--- src/rtl/fan_lane_packer.sv ---
// Packs a row-ordered {row, data} product stream into NUM_IN-lane vectors for the
// first FAN stage, tagging every lane with {valid, complete, tail, head}.
module fan_lane_packer #(
    parameter int DW_DATA = 8,
    parameter int DW_ROW  = 4,
    parameter int DW_CTRL = 4,
    parameter int DW_LINE = DW_DATA + DW_ROW + DW_CTRL,
    parameter int NUM_IN  = 6,
    parameter int DW_CNT  = 16
) (
    input  logic                      clk,
    input  logic                      rst_n,
    input  logic                      in_valid,
    output logic                      in_ready,
    input  logic [DW_DATA-1:0]        in_data,
    input  logic [DW_ROW-1:0]         in_row,
    input  logic                      in_last,
    output logic                      out_valid,
    input  logic                      out_ready,
    output logic [NUM_IN*DW_LINE-1:0] out_vec,
    output logic                      busy,
    output logic [DW_CNT-1:0]         vec_cnt
);

    localparam int CW = $clog2(NUM_IN + 1);
    localparam logic [CW-1:0] FULL = CW'(NUM_IN);

    logic [DW_DATA-1:0]        lane_data [NUM_IN];
    logic [DW_ROW-1:0]         lane_row  [NUM_IN];
    logic                      lane_head [NUM_IN];
    logic                      lane_tail [NUM_IN];
    logic [CW-1:0]             cnt;
    logic [DW_ROW-1:0]         prev_row;
    logic                      first;
    logic                      flush_pend;

    logic                      out_free;
    logic                      full;
    logic                      accept;
    logic                      full_xfer;
    logic                      flush_xfer;
    logic                      head_in;
    logic                      tail_i;
    logic [CW-1:0]             last_idx;
    logic [CW-1:0]             wr_idx;
    logic [NUM_IN*DW_LINE-1:0] vec_next;

    function automatic logic [DW_LINE-1:0] make_lane(
        input logic [DW_DATA-1:0] d,
        input logic [DW_ROW-1:0]  r,
        input logic               h,
        input logic               t
    );
        return {1'b1, h & t, t, h, r, d};
    endfunction

    assign out_free   = !out_valid || out_ready;
    assign full       = (cnt == FULL);
    assign in_ready   = !flush_pend && (!full || out_free);
    assign accept     = in_valid && in_ready;
    assign full_xfer  = accept && full;
    assign flush_xfer = flush_pend && out_free;
    assign head_in    = first || (in_row != prev_row);
    assign last_idx   = cnt - CW'(1);
    assign wr_idx     = full ? '0 : cnt;
    assign busy       = (cnt != '0) || flush_pend || out_valid;

    // The newest lane's tail is only known once the next element is seen, so it is
    // resolved here from the incoming row when a full buffer is handed off.
    always_comb begin
        vec_next = '0;
        tail_i   = 1'b0;
        for (int i = 0; i < NUM_IN; i++) begin
            if (CW'(i) < cnt) begin
                tail_i = lane_tail[i];
                if (accept && (CW'(i) == last_idx))
                    tail_i = (in_row != lane_row[i]);
                vec_next[i*DW_LINE +: DW_LINE] =
                    make_lane(lane_data[i], lane_row[i], lane_head[i], tail_i);
            end
        end
    end

    // Lane buffer -> output register stage
    always_ff @(posedge clk or negedge rst_n) begin
        if (!rst_n) begin
            for (int i = 0; i < NUM_IN; i++) begin
                lane_data[i] <= '0;
                lane_row[i]  <= '0;
                lane_head[i] <= 1'b0;
                lane_tail[i] <= 1'b0;
            end
            cnt        <= '0;
            prev_row   <= '0;
            first      <= 1'b1;
            flush_pend <= 1'b0;
            out_valid  <= 1'b0;
            out_vec    <= '0;
            vec_cnt    <= '0;
        end else begin
            if (out_valid && out_ready)
                vec_cnt <= vec_cnt + DW_CNT'(1);

            if (flush_xfer || full_xfer) begin
                out_vec   <= vec_next;
                out_valid <= 1'b1;
            end else if (out_valid && out_ready) begin
                out_vec   <= '0;
                out_valid <= 1'b0;
            end

            if (flush_xfer) begin
                cnt        <= '0;
                flush_pend <= 1'b0;
                first      <= 1'b1;
            end

            if (accept) begin
                prev_row <= in_row;
                first    <= 1'b0;
                if (!full && (cnt != '0))
                    lane_tail[last_idx] <= (in_row != lane_row[last_idx]);
                lane_data[wr_idx] <= in_data;
                lane_row[wr_idx]  <= in_row;
                lane_head[wr_idx] <= head_in;
                lane_tail[wr_idx] <= in_last;
                cnt <= full ? CW'(1) : cnt + CW'(1);
                if (in_last)
                    flush_pend <= 1'b1;
            end
        end
    end

endmodule

--- config.mk ---
export PLATFORM = ihp-sg13g2
export DESIGN_NAME = fan_lane_packer
export DESIGN_NICKNAME = d
export VERILOG_FILES = /design/src/rtl/fan_lane_packer.sv
export SDC_FILE = /design/constraint.sdc
export NUM_CORES = 1
export LEC_CHECK = 0
export ABC_CLOCK_PERIOD_IN_PS = 3100
export BUFFER_PORTS_ARGS = -buffer_cell sg13g2_buf_4
export CORE_MARGIN = 30
export CORE_UTILIZATION = 54
export CTS_CLUSTER_SIZE = 7
export DETAILED_ROUTE_END_ITERATION = 7
export GPL_TIMING_DRIVEN = 0
export PLACE_DENSITY_LB_ADDON = 0.12
export SETUP_SLACK_MARGIN = 0.4
export SYNTH_ARGS = -nofsm -noshare
export SYNTH_HDL_FRONTEND = slang
export SYNTH_SLANG_ARGS = --single-unit
--- constraint.sdc ---
create_clock -name clk -period 3.1 [get_ports clk]
set_input_delay 0.62 -clock clk [delete_from_list [all_inputs] [get_ports clk]]
set_output_delay 0.62 -clock clk [all_outputs]
set_load 0.01 [all_outputs]
==> run_results.csv, run 1 <==
group,metric,value,unit
logic_synthesis,synth_top_cell_by_area,"dfrbpq_1",
power,p_leak,748.8,nW
logic_synthesis,yosysUniqueCellTypes,36,
sta,worst_pin_slew,0.3747,ns
floorplanning,rows,45,
worst_setup_path,startpoint_type,"flop",
drt,ant_nets,0,
sta,rsz0062_at_grt,"false",
floorplanning,die_h,232.0,um
logic_synthesis,synth_area,15970,um^2
logic_synthesis,synth_area_leaders,"dfrbpq_1 (63%), mux2_1 (9.3%), a22oi_1 (5.5%), inv_1 (3.3%), o21ai_1 (1.8%)",
logic_synthesis,seq_area_frac_synth,0.6321,
cts,htreeDepth,3,
floorplanning,die_x,232.0,um
grt,grt_max_degree,9,
sta,clock.fmax,434.2,MHz
worst_setup_path,worstSetupPathType,"reg -> out",
layout,drive_gt1_frac,0.2204,
power,cellPowerDensity,488.2,nW/um^2
worst_setup_path,crit_slowest_cell,"dfrbpq_1",
worst_setup_path,cp_slowest_stage_delay,0.20,ns
grt,grt_antenna_before_repair,0,
sta,min_period,2.303,ns
cts,post_cts_resized,0,
logic_synthesis,synth-seq-cells,206,
layout,antenna_cells,0,
place,place_congestion,0.5549,
grt,overflow,0,
cts,clock_latency,0.29,ns
sta,drv_fanout,0,
cts,holdBufCountCts,0,
sta,slew_violations,0,
place,io_buffers,129,
cts,cts_buffers,39,
drt,vias_per_cell,6.678,
cts,cts_sinks,206,
logic_synthesis,syn_area_per_cell,21.07,um^2
cts,cts_buffer_depth,3,
sta,hold_violations,0,
grt,first_global_vias,6942,
worst_setup_path,worst-path-max-fanout,8,
logic_synthesis,syn_nets,775,
floorplanning,start_util,0.5478,
logic_synthesis,synth_ff_type,"dfrbpq_1",
run_status,status,"complete, no violations",
logic_synthesis,synthCells,758,
place,pre_cts_slack,0.8312,ns
layout,postLayoutCellArea,20020,um^2
worst_hold_path,hold_class,"reg -> reg",
floorplanning,tapCellCount,0,
place,dp_hpwl,28900,um
logic_synthesis,yosys.area.top_type_share,0.6321,
cts,cts.reportedPaths.clkPinSlew,0.02,ns
worst_hold_path,min_path_cells,2,
sta,tns,0,ns
floorplanning,io_pins,132,
layout,area_growth,25.35,%
sta,fin_ws,0.7967,ns
place,place_area,18340,um^2
worst_setup_path,reg2regPathDepth,9,
sta,setup_viol,0,
grt,track_usage,0.08962,
logic_synthesis,ys_warn_count,1,
floorplanning,core,29150,um^2
drt,drc,0,
grt,grt_pass1_wl,54830,um
sta,relSlewSlack,0.8505,
drt,drt-initial-drc-count,407,
worst_setup_path,critical_path.cell_chain,"buf_4, buf_1, buf_4, buf_1, buf_1, buf_1, or4_1, buf_4",
worst_setup_path,cp.required,2.48,ns
cts,root_buffer,"buf_8",
drt,wl_per_cell,37.05,um
floorplanning,die_area,53810,um^2
sta,finalClockSkew,0.007915,ns
worst_setup_path,crit_top_cell,"buf_1",
cts,post-cts-setup-buffer-count,0,
drt,num_vias,6665,
drt,drt-total-wl,36970,um
layout,layout.nets,1014,
worst_setup_path,cp-end-kind,"primary output",
worst_setup_path,critPathArrivalTime,1.68,ns
power,max-vdd-ir-drop,7.994,mV
layout,fin_util,0.6867,
sta,period_share,0.7430,
cts,cts_tree,"done",
drt,firstDrtPassIters,5,
flow_run,drv_cap,0,
layout by cell type, fill, tap and decap left out, types with 14 or more instances in the layout:
cell        n
inv_1      96
dfrbpq_1  206
xnor2_1    15
buf_2      21
o21ai_1    32
buf_1      86
nor2_1     25
buf_16     33
nand2_1    39
buf_4     138
a21oi_1    21
mux2_1     82
a22oi_1    81
xor2_1     14
registers in the layout, summed over array words and instances, names as in the netlist:
register and cells:
vec_cnt 16, out_vec 96, out_valid 1, lane_tail 6, flush_pend 1, prev_row 4
lane_head 6, cnt 3, lane_data 48, lane_row 24, first 1
cells by family after synthesis:
group,share of synthesized area
muxes,0.09319
buffers and inverters,0.06489
xor gates and xnor gates,0.02637
AOI/OAI and AO/OA,0.1019
DFF,0.6321
and+or+nand+nor,0.08160
synthesized netlist by cell type, types with 2 or more instances:
| library cell | n |
|---|---|
| nor2_1 | 25 |
| nor3_1 | 12 |
| a22oi_1 | 81 |
| nor2b_1 | 5 |
| xnor2_1 | 15 |
| nand2b_1 | 10 |
| dfrbpq_1 | 206 |
| xor2_1 | 14 |
| nand2_2 | 2 |
| nor4_2 | 3 |
| nor3_2 | 2 |
| a21oi_2 | 2 |
| inv_1 | 96 |
| nor2_2 | 6 |
| nand3_1 | 13 |
| and2_1 | 6 |
| nand4_1 | 7 |
| and4_1 | 2 |
| o21ai_1 | 32 |
| buf_2 | 21 |
| mux2_1 | 82 |
| buf_1 | 17 |
| a21o_1 | 13 |
| a21oi_1 | 21 |
| buf_4 | 9 |
| nand2_1 | 39 |
| or4_1 | 4 |
| a221oi_1 | 5 |
through the flow:
stage / hold WS, ns / std cells / total power (W)
6_report: 0.2837 / 998 / 0.009771
5_1_grt: 0.3075 / 998 / 0.01013
4_1_cts: 0.2871 / 998 / 0.009791
3_5_place_dp: 0.2800 / 956 / 0.007260
3_3_place_gp: 0.2728 / 887 / 0.007106
2_1_floorplan: 0.2623 / 758 / 0.006257
cell type report:
type / instances / area [um^2]
inverters: 96 / 522.5
flip-flops and latches: 206 / 10090
fillers: 1247 / 9132
multi-input cells: 407 / 4841
repair buffers: 198 / 2373
clock buffers: 41 / 1664
clock inverters: 1 / 10.89
plain buffers: 49 / 513.5
power by group:
part           internal, W  switching (W)
registers          0.00482       0.000425
clock network      0.00171       0.000809
logic              0.00102       0.000983
worst max-delay path: cells and delay by family (launching register included):
family                 cells  cell delay (ns)
buffers and inverters      7             1.04
flip-flops                 1             0.20
AND/OR/NAND/NOR            1             0.14
layer usage:
layer,routed length [um],track usage,vias up
Metal1,-,-,3254
Metal2,18800,0.2150,3196
Metal3,16910,0.1493,197
Metal4,1184,0.0008826,18
Metal5,83,0,-
path summary, 6_finish.rpt:
check                                         start                         to  slack (ns)
max                              cnt[0]$_DFFE_PN0P_                       busy        0.80
min                        lane_tail[0]$_DFFE_PN0P_   lane_tail[0]$_DFFE_PN0P_        0.28
max reg2reg                      cnt[0]$_DFFE_PN0P_  lane_data[20]$_DFFE_PN0P_        1.02
min reg2reg                lane_tail[0]$_DFFE_PN0P_   lane_tail[0]$_DFFE_PN0P_        0.28
max in group asynchronous                     rst_n    out_vec[25]$_DFFE_PN0P_        1.22
min in group asynchronous                     rst_n      out_valid$_DFFE_PN0P_        0.84
No activity file was read; power rests on OpenSTA's default activity.
==> run 2: changes to the inputs <==
ABC_CLOCK_PERIOD_IN_PS = 2280   (was 3100)
clock period = 2.28 ns   (was 3.1 ns; I/O delays follow)
==> run 2 against run 1 <==
Cell count grew 0.40%. Count of clock-buffer cells in the layout stayed put. Core utilization is 0.18 points higher. Clock skew fell by 0.00089 ns. Register-to-register slack got worse by 0.49 ns. Power is 36% higher. Critical path depth is the same. Flip-flop and latch count unchanged. Worst setup slack worse by 0.39 ns. First-iteration DRC count up 9.1%. Die area stayed put. Critical path type unchanged.
==> run_results.csv, run 2 (synthesized netlist as in run 1, its figures left out) <==
group,metric,value,unit
sta,drv_fanout,0,
worst_hold_path,hold_end,"lane_tail[0]$_DFFE_PN0P_",
layout,largest_register_ffs,96,
drt,drt-initial-drc-count,444,
drt,ant_nets,0,
sta,setup_viol,0,
worst_setup_path,cp.required,1.82,ns
sta,hold_violations,0,
layout,antenna_cells,0,
power,max-vdd-ir-drop,10.87,mV
sta,finalClockSkew,0.007023,ns
drt,drt-total-wl,37050,um
cts,cts_tree,"done",
worst_hold_path,hold_class,"reg -> reg",
sta,clock.fmax,533.4,MHz
power,p_leak,746.6,nW
drt,vias_per_cell,6.678,
power,cellPowerDensity,663.0,nW/um^2
layout,nFillCells,1243,
cts,cts_sinks,206,
worst_setup_path,reg2regPathDepth,11,
place,place_congestion,0.5549,
sta,min_period,1.875,ns
cts,root_buffer,"buf_8",
drt,metal2_length,19010,um
sta,tns,0,ns
place,dp.cells,956,
layout,final_cell_mix,"dfrbpq_1 (206), buf_4 (139), inv_1 (96), mux2_1 (82), a22oi_1 (81)",
layout,final_common_cell,"dfrbpq_1",
cts,cts_buffer_depth,3,
layout,layout.nets,1018,
grt,track_usage,0.08967,
grt,first_global_vias,6941,
cts,cts.reportedPaths.clkPinSlew,0.02,ns
place,dp_hpwl,28900,um
layout,seqCellArea,10090,um^2
worst_setup_path,reg2reg_from,"cnt[1]$_DFFE_PN0P_",
worst_setup_path,worst-path-max-fanout,8,
drt,dr_wl_metal3,16920,um
layout,multi_input_area,4841,um^2
worst_setup_path,r2r_end,"lane_data[1]$_DFFE_PN0P_",
floorplanning,io_pins,132,
drt,firstDrtPassIters,4,
sta,period_share,0.8223,
layout,layout.cells.non_filler,1002,
worst_setup_path,worstSetupPathType,"reg -> out",
flow_run,drv_cap,0,
drt,wl_per_cell,36.98,um
floorplanning,rows,45,
cts,cts_buffers,39,
worst_setup_path,startpoint_type,"flop",
layout,postLayoutCellArea,20070,um^2
worst_hold_path,min_path_cells,2,
layout,regMostFlops,"out_vec",
layout,reg.largest.list,"out_vec (96), lane_data (48), lane_row (24)",
drt,metal4_length,989,um
floorplanning,start_util,0.5478,
cts,clock_latency,0.29,ns
grt,grt_pass1_wl,54860,um
worst_setup_path,reg2reg_slack,0.53,ns
floorplanning,die_h,232.0,um
floorplanning,die_area,53810,um^2
layout,fin_util,0.6885,
sta,rsz0062_at_grt,"true",
grt,overflow,0,
run_status,status,"complete, no violations",
worst_setup_path,critPathArrivalTime,1.42,ns
cts,htreeDepth,3,
grt,grt_max_degree,9,
worst_hold_path,hp-start,"lane_tail[0]$_DFFE_PN0P_",
layout,area_growth,25.68,%
place,place_area,18340,um^2
floorplanning,core,29150,um^2
sta,worst_pin_slew,0.3857,ns
layout,drive_gt1_frac,0.2295,
floorplanning,die_x,232.0,um
sta,whs,0.2859,ns
sta,relSlewSlack,0.8462,
floorplanning,tapCellCount,0,
drt,num_vias,6691,
place,io_buffers,129,
worst_setup_path,cp-end-kind,"primary output",
drt,drc,0,
grt,grt_antenna_before_repair,0,
sta,slew_violations,0,
==> run 2: final cells by class <==
type,count,share of cell area
sequential,206,0.5028
multi-input combinational,407,0.2412
timing repair buffer,202,0.1208
clock buffer,41,0.08290
inverter,96,0.02604
buffer,49,0.02568
clock inverter,1,0.0005424
==> run 2: metrics by stage <==
step	total power [W]	setup WS [ns]
2_1_floorplan	0.008507	0.8392
3_5_place_dp	0.009871	0.1752
3_3_place_gp	0.009662	0.2933
6_report	0.01331	0.4051
5_1_grt	0.01379	0.3054
4_1_cts	0.01332	0.3445
==> run 2: what timing repair did <==
action	in CTS	in global routing
endpoints found under the hold margin	0	0
resized for setup	5	6
gates cloned	0	0
hold buffers	0	0
setup endpoints to repair	38	44
pin swaps	1	2
setup buffers	1	3
==> run 2: routing by layer <==
layer,global-route usage,share of wire,vias up
Metal3,0.1490,0.46,184
Metal2,0.2158,0.51,3233
Metal5,0,0.0035,-
Metal4,0.0008024,0.027,9
Metal1,-,-,3265
==> run 2: how the worst max path moves through the flow <==
stage | slack (ns) | from | to | depth (start not counted)
after floorplan | 0.84 | out_ready | vec_cnt[15]$_DFFE_PN0P_ | 7
after global placement | 0.29 | rst_n | out_vec[32]$_DFFE_PN0P_ | 1
after detailed placement | 0.18 | in_valid | out_vec[79]$_DFFE_PN0P_ | 10
after CTS | 0.34 | cnt[0]$_DFFE_PN0P_ | busy | 8
after global routing | 0.31 | cnt[0]$_DFFE_PN0P_ | busy | 8
final | 0.41 | cnt[0]$_DFFE_PN0P_ | busy | 8
==> run 2: worst max-delay path, cell delays in order (launching register included) <==
cell	delay (ns)
dfrbpq_1	0.20
buf_4	0.11
buf_2	0.12
buf_4	0.13
buf_2	0.13
buf_2	0.12
buf_4	0.12
or4_1	0.10
buf_4	0.09
==> run 2: report_power, final <==
part	internal [W]	switching, W
Combinational	0.00140	0.00134
Clock	0.00233	0.00110
Sequential	0.00655	0.000576
Total	0.0103	0.00302
==> run 3: changes to the inputs <==
ABC_AREA = 1   (was unset)
ABC_CLOCK_PERIOD_IN_PS = 1650   (was 2280)
CORE_UTILIZATION = 51   (was 54)
clock period = 1.65 ns   (was 2.28 ns; I/O delays follow)
==> run 3 against run 2 <==
The flow now finishes with violations (setup timing). Critical path depth up 8. Synthesized area down 0.22%. Core utilization up 11 points. Sequential share of layout area down 8.7 points. Worst setup slack worse by 0.60 ns. Via count up 21%.
==> run_results.csv, run 3 <==
group,metric,value,unit
cts,cts_buffer_depth,3,
worst_hold_path,hold_end,"lane_data[23]$_DFFE_PN0P_",
sta,clock.fmax,542.0,MHz
layout,reg.largest.list,"out_vec (96), lane_data (48), lane_row (24)",
floorplanning,core,30630,um^2
worst_setup_path,worstSetupPathType,"reg -> reg",
worst_setup_path,cp.required,1.80,ns
run_status,violations,"setup timing",
sta,slew_violations,0,
logic_synthesis,synth_area,15930,um^2
place,io_buffers,126,
worst_setup_path,r2r_end,"out_vec[94]$_DFFE_PN0P_",
logic_synthesis,synth_top_cells_by_count,"nand2_1 (213), dfrbpq_1 (206), o21ai_1 (180), inv_1 (134), nor2_1 (33)",
worst_setup_path,reg2reg_slack,-0.20,ns
grt,grt_max_degree,9,
worst_setup_path,reg2regPathDepth,16,
layout,regMostFlops,"out_vec",
logic_synthesis,syn_area_per_cell,17.23,um^2
place,dp.cells,1123,
floorplanning,io_pins,132,
place,place_congestion,0.5308,
layout,final_common_cell,"dfrbpq_1",
floorplanning,die_h,236.8,um
cts,clock_latency,0.30,ns
logic_synthesis,yosysUniqueCellTypes,29,
grt,grt_antenna_before_repair,0,
drt,ant_nets,0,
flow_run,drv_cap,0,
power,switching_share,0.2389,
floorplanning,start_util,0.5202,
logic_synthesis,synth_ff_type,"dfrbpq_1",
layout,area_growth,52.61,%
layout,antenna_cells,0,
logic_synthesis,seq_area_frac_synth,0.6334,
logic_synthesis,syn_nets,942,
power,max-vdd-ir-drop,20.33,mV
layout,layout.nets,1323,
floorplanning,tapCellCount,0,
layout,nFillCells,1063,
power,cellPowerDensity,817.4,nW/um^2
worst_setup_path,critPathBufInv,9,
sta,setup_viol,141,
sta,whs,0.1948,ns
sta,rsz0062_at_grt,"true",
sta,fin_ws,-0.1951,ns
power,switchingPower,0.004748,W
logic_synthesis,synth_top_cell_by_area,"dfrbpq_1",
logic_synthesis,synthCells,925,
layout,final_cell_mix,"dfrbpq_1 (200), o21ai_1 (180), nand2_1 (133), buf_4 (130), inv_1 (122)",
drt,firstDrtPassIters,5,
floorplanning,die_x,236.8,um
worst_hold_path,hp-start,"in_data[7]",
layout,largest_register_ffs,96,
logic_synthesis,synth.most_common_cell,"nand2_1",
power,comb_power_share,0.264,
drt,wl_per_cell,33.59,um
grt,overflow,0,
cts,cts_tree,"done",
cts,holdBufCountCts,0,
power,seq_power_share,0.494,
worst_setup_path,crit_slowest_cell,"dfrbpq_2",
drt,num_vias,8089,
floorplanning,die_area,56050,um^2
cts,cts_buffers,39,
grt,grt_pass1_wl,57440,um
layout,multi_input_area,5075,um^2
worst_setup_path,critical_path.cell_chain,"buf_8, inv_8, buf_16, nand3_1, buf_1, buf_2, nand2b_2, nand2_2, buf_2, buf_8, nand2_2, buf_8, nor2_2, buf_1, o21ai_1, o21ai_1",
worst_setup_path,critPathTopFamily,"buffers and inverters",
sta,period_share,1.118,
grt,first_global_vias,7658,
floorplanning,rows,46,
sta,drv_fanout,0,
drt,drc,0,
power,p_leak,686.9,nW
worst_setup_path,cp-end-kind,"flop",
power,intPower,0.01513,W
worst_hold_path,hold_class,"in -> reg",
sta,relSlewSlack,0.8591,
sta,finalClockSkew,0.01530,ns
worst_setup_path,worst-path-max-fanout,3,
place,pre_cts_slack,-0.9176,ns
cts,htreeDepth,3,
worst_setup_path,startpoint_type,"flop",
drt,vias_per_cell,6.189,
power,pwr-share-clk,0.242,
cts,cts.reportedPaths.clkPinSlew,0.03,ns
place,dp_hpwl,27170,um
worst_setup_path,crit_top_cell,"buf_8",
run_status,status,"complete, but fails checks",
cts,root_buffer,"buf_8",
sta,tns,-13.10,ns
logic_synthesis,yosys.area.top_type_share,0.6334,
worst_setup_path,reg2reg_from,"cnt[0]$_DFFE_PN0P_",
logic_synthesis,synth-seq-cells,206,
worst_hold_path,min_path_cells,3,
sta,hold_violations,0,
layout,layout.cells.non_filler,1307,
worst_setup_path,cp_slowest_stage_delay,0.19,ns
grt,track_usage,0.09149,
layout,seqCellArea,10100,um^2
cts,cts_sinks,206,
logic_synthesis,ys_warn_count,1,
worst_setup_path,critPathArrivalTime,2.00,ns
sta,worst_pin_slew,0.3533,ns
layout,drive_gt1_frac,0.3542,
worst_setup_path,crit_cells,16,
sta,min_period,1.845,ns
drt,drt-total-wl,43900,um
logic_synthesis,synth_area_leaders,"dfrbpq_1 (63%), o21ai_1 (10%), nand2_1 (9.7%), inv_1 (4.6%), nor2_1 (1.5%)",
drt,drt-initial-drc-count,621,
## run 3: changes by cell type after synthesis, sizes merged, moves of 5 or more
cell / change
a22oi: -71
a21o: -7
inv: +43
mux2: -81
nor2: +9
nand2b: -8
a221oi: -5
xor2: -6
o21ai: +148
nand2: +176
## run 3: logic make-up after synthesis
kind of cell / Yosys count / synth area share
xor gates and xnor gates: 21 / 0.01913
and+or+nand+nor: 291 / 0.1414
muxes: 1 / 0.001139
DFF: 206 / 0.6334
AOI/OAI and AO/OA: 222 / 0.1289
buffers and inverters: 184 / 0.07607
## run 3: power by group through the flow
stage	Combinational, W	Sequential (W)	Clock (W)
after CTS	0.00436	0.00972	0.00477
final	0.00525	0.00982	0.00480
after global placement	0.00333	0.00973	0
after global routing	0.00566	0.00993	0.00498
after detailed placement	0.00348	0.00976	0
after floorplan	0.00180	0.00971	0
## run 3: worst max path at each step
stage,start,end
floorplan,out_ready,vec_cnt[15]$_DFFE_PN0P_
global placement,rst_n,out_vec[3]$_DFFE_PN0P_
detailed placement,cnt[0]$_DFFE_PN0P_,out_vec[63]$_DFFE_PN0P_
CTS,cnt[0]$_DFFE_PN0P_,out_vec[71]$_DFFE_PN0P_
global route,cnt[0]$_DFFE_PN0P_,out_vec[94]$_DFFE_PN0P_
finish,cnt[0]$_DFFE_PN0P_,out_vec[94]$_DFFE_PN0P_
## run 3: area by class of cell
class                      instances  area share
inverter                         139     0.03522
clock buffer                      41     0.06842
buffer                            45     0.04790
sequential                       206      0.4155
clock inverter                     1   0.0004477
timing repair buffer             340      0.2238
multi-input combinational        535      0.2087
## run 3: tightest hold or removal path, cell delays in order
cell and delay (ns):
buf_4 0.06, nand2_2 0.03, o21ai_1 0.03
## run 3: layer usage
| layer | up-vias | routed length, um | GRT usage |
|---|---|---|---|
| Metal1 | 3887 | - | - |
| Metal2 | 3892 | 22090 | 0.2152 |
| Metal3 | 304 | 19620 | 0.1533 |
| Metal4 | 6 | 2136 | 0.003999 |
| Metal5 | - | 49 | 0 |
## run 3: per-stage QoR
step	cell area, um^2	utilization	total power [W]
floorplan	16380	-	0.01150
global placement	18210	0.5945	0.01306
detailed placement	18730	0.6115	0.01323
CTS	22520	0.7351	0.01885
global route	24320	0.7939	0.02057
finish	24320	0.7939	0.01988
## run 3: timing repair
item	CTS	global route
setup buffers	87	55
gates cloned	0	0
gates resized for setup	196	177
pin swaps	25	47
endpoints found under the setup margin	198	199
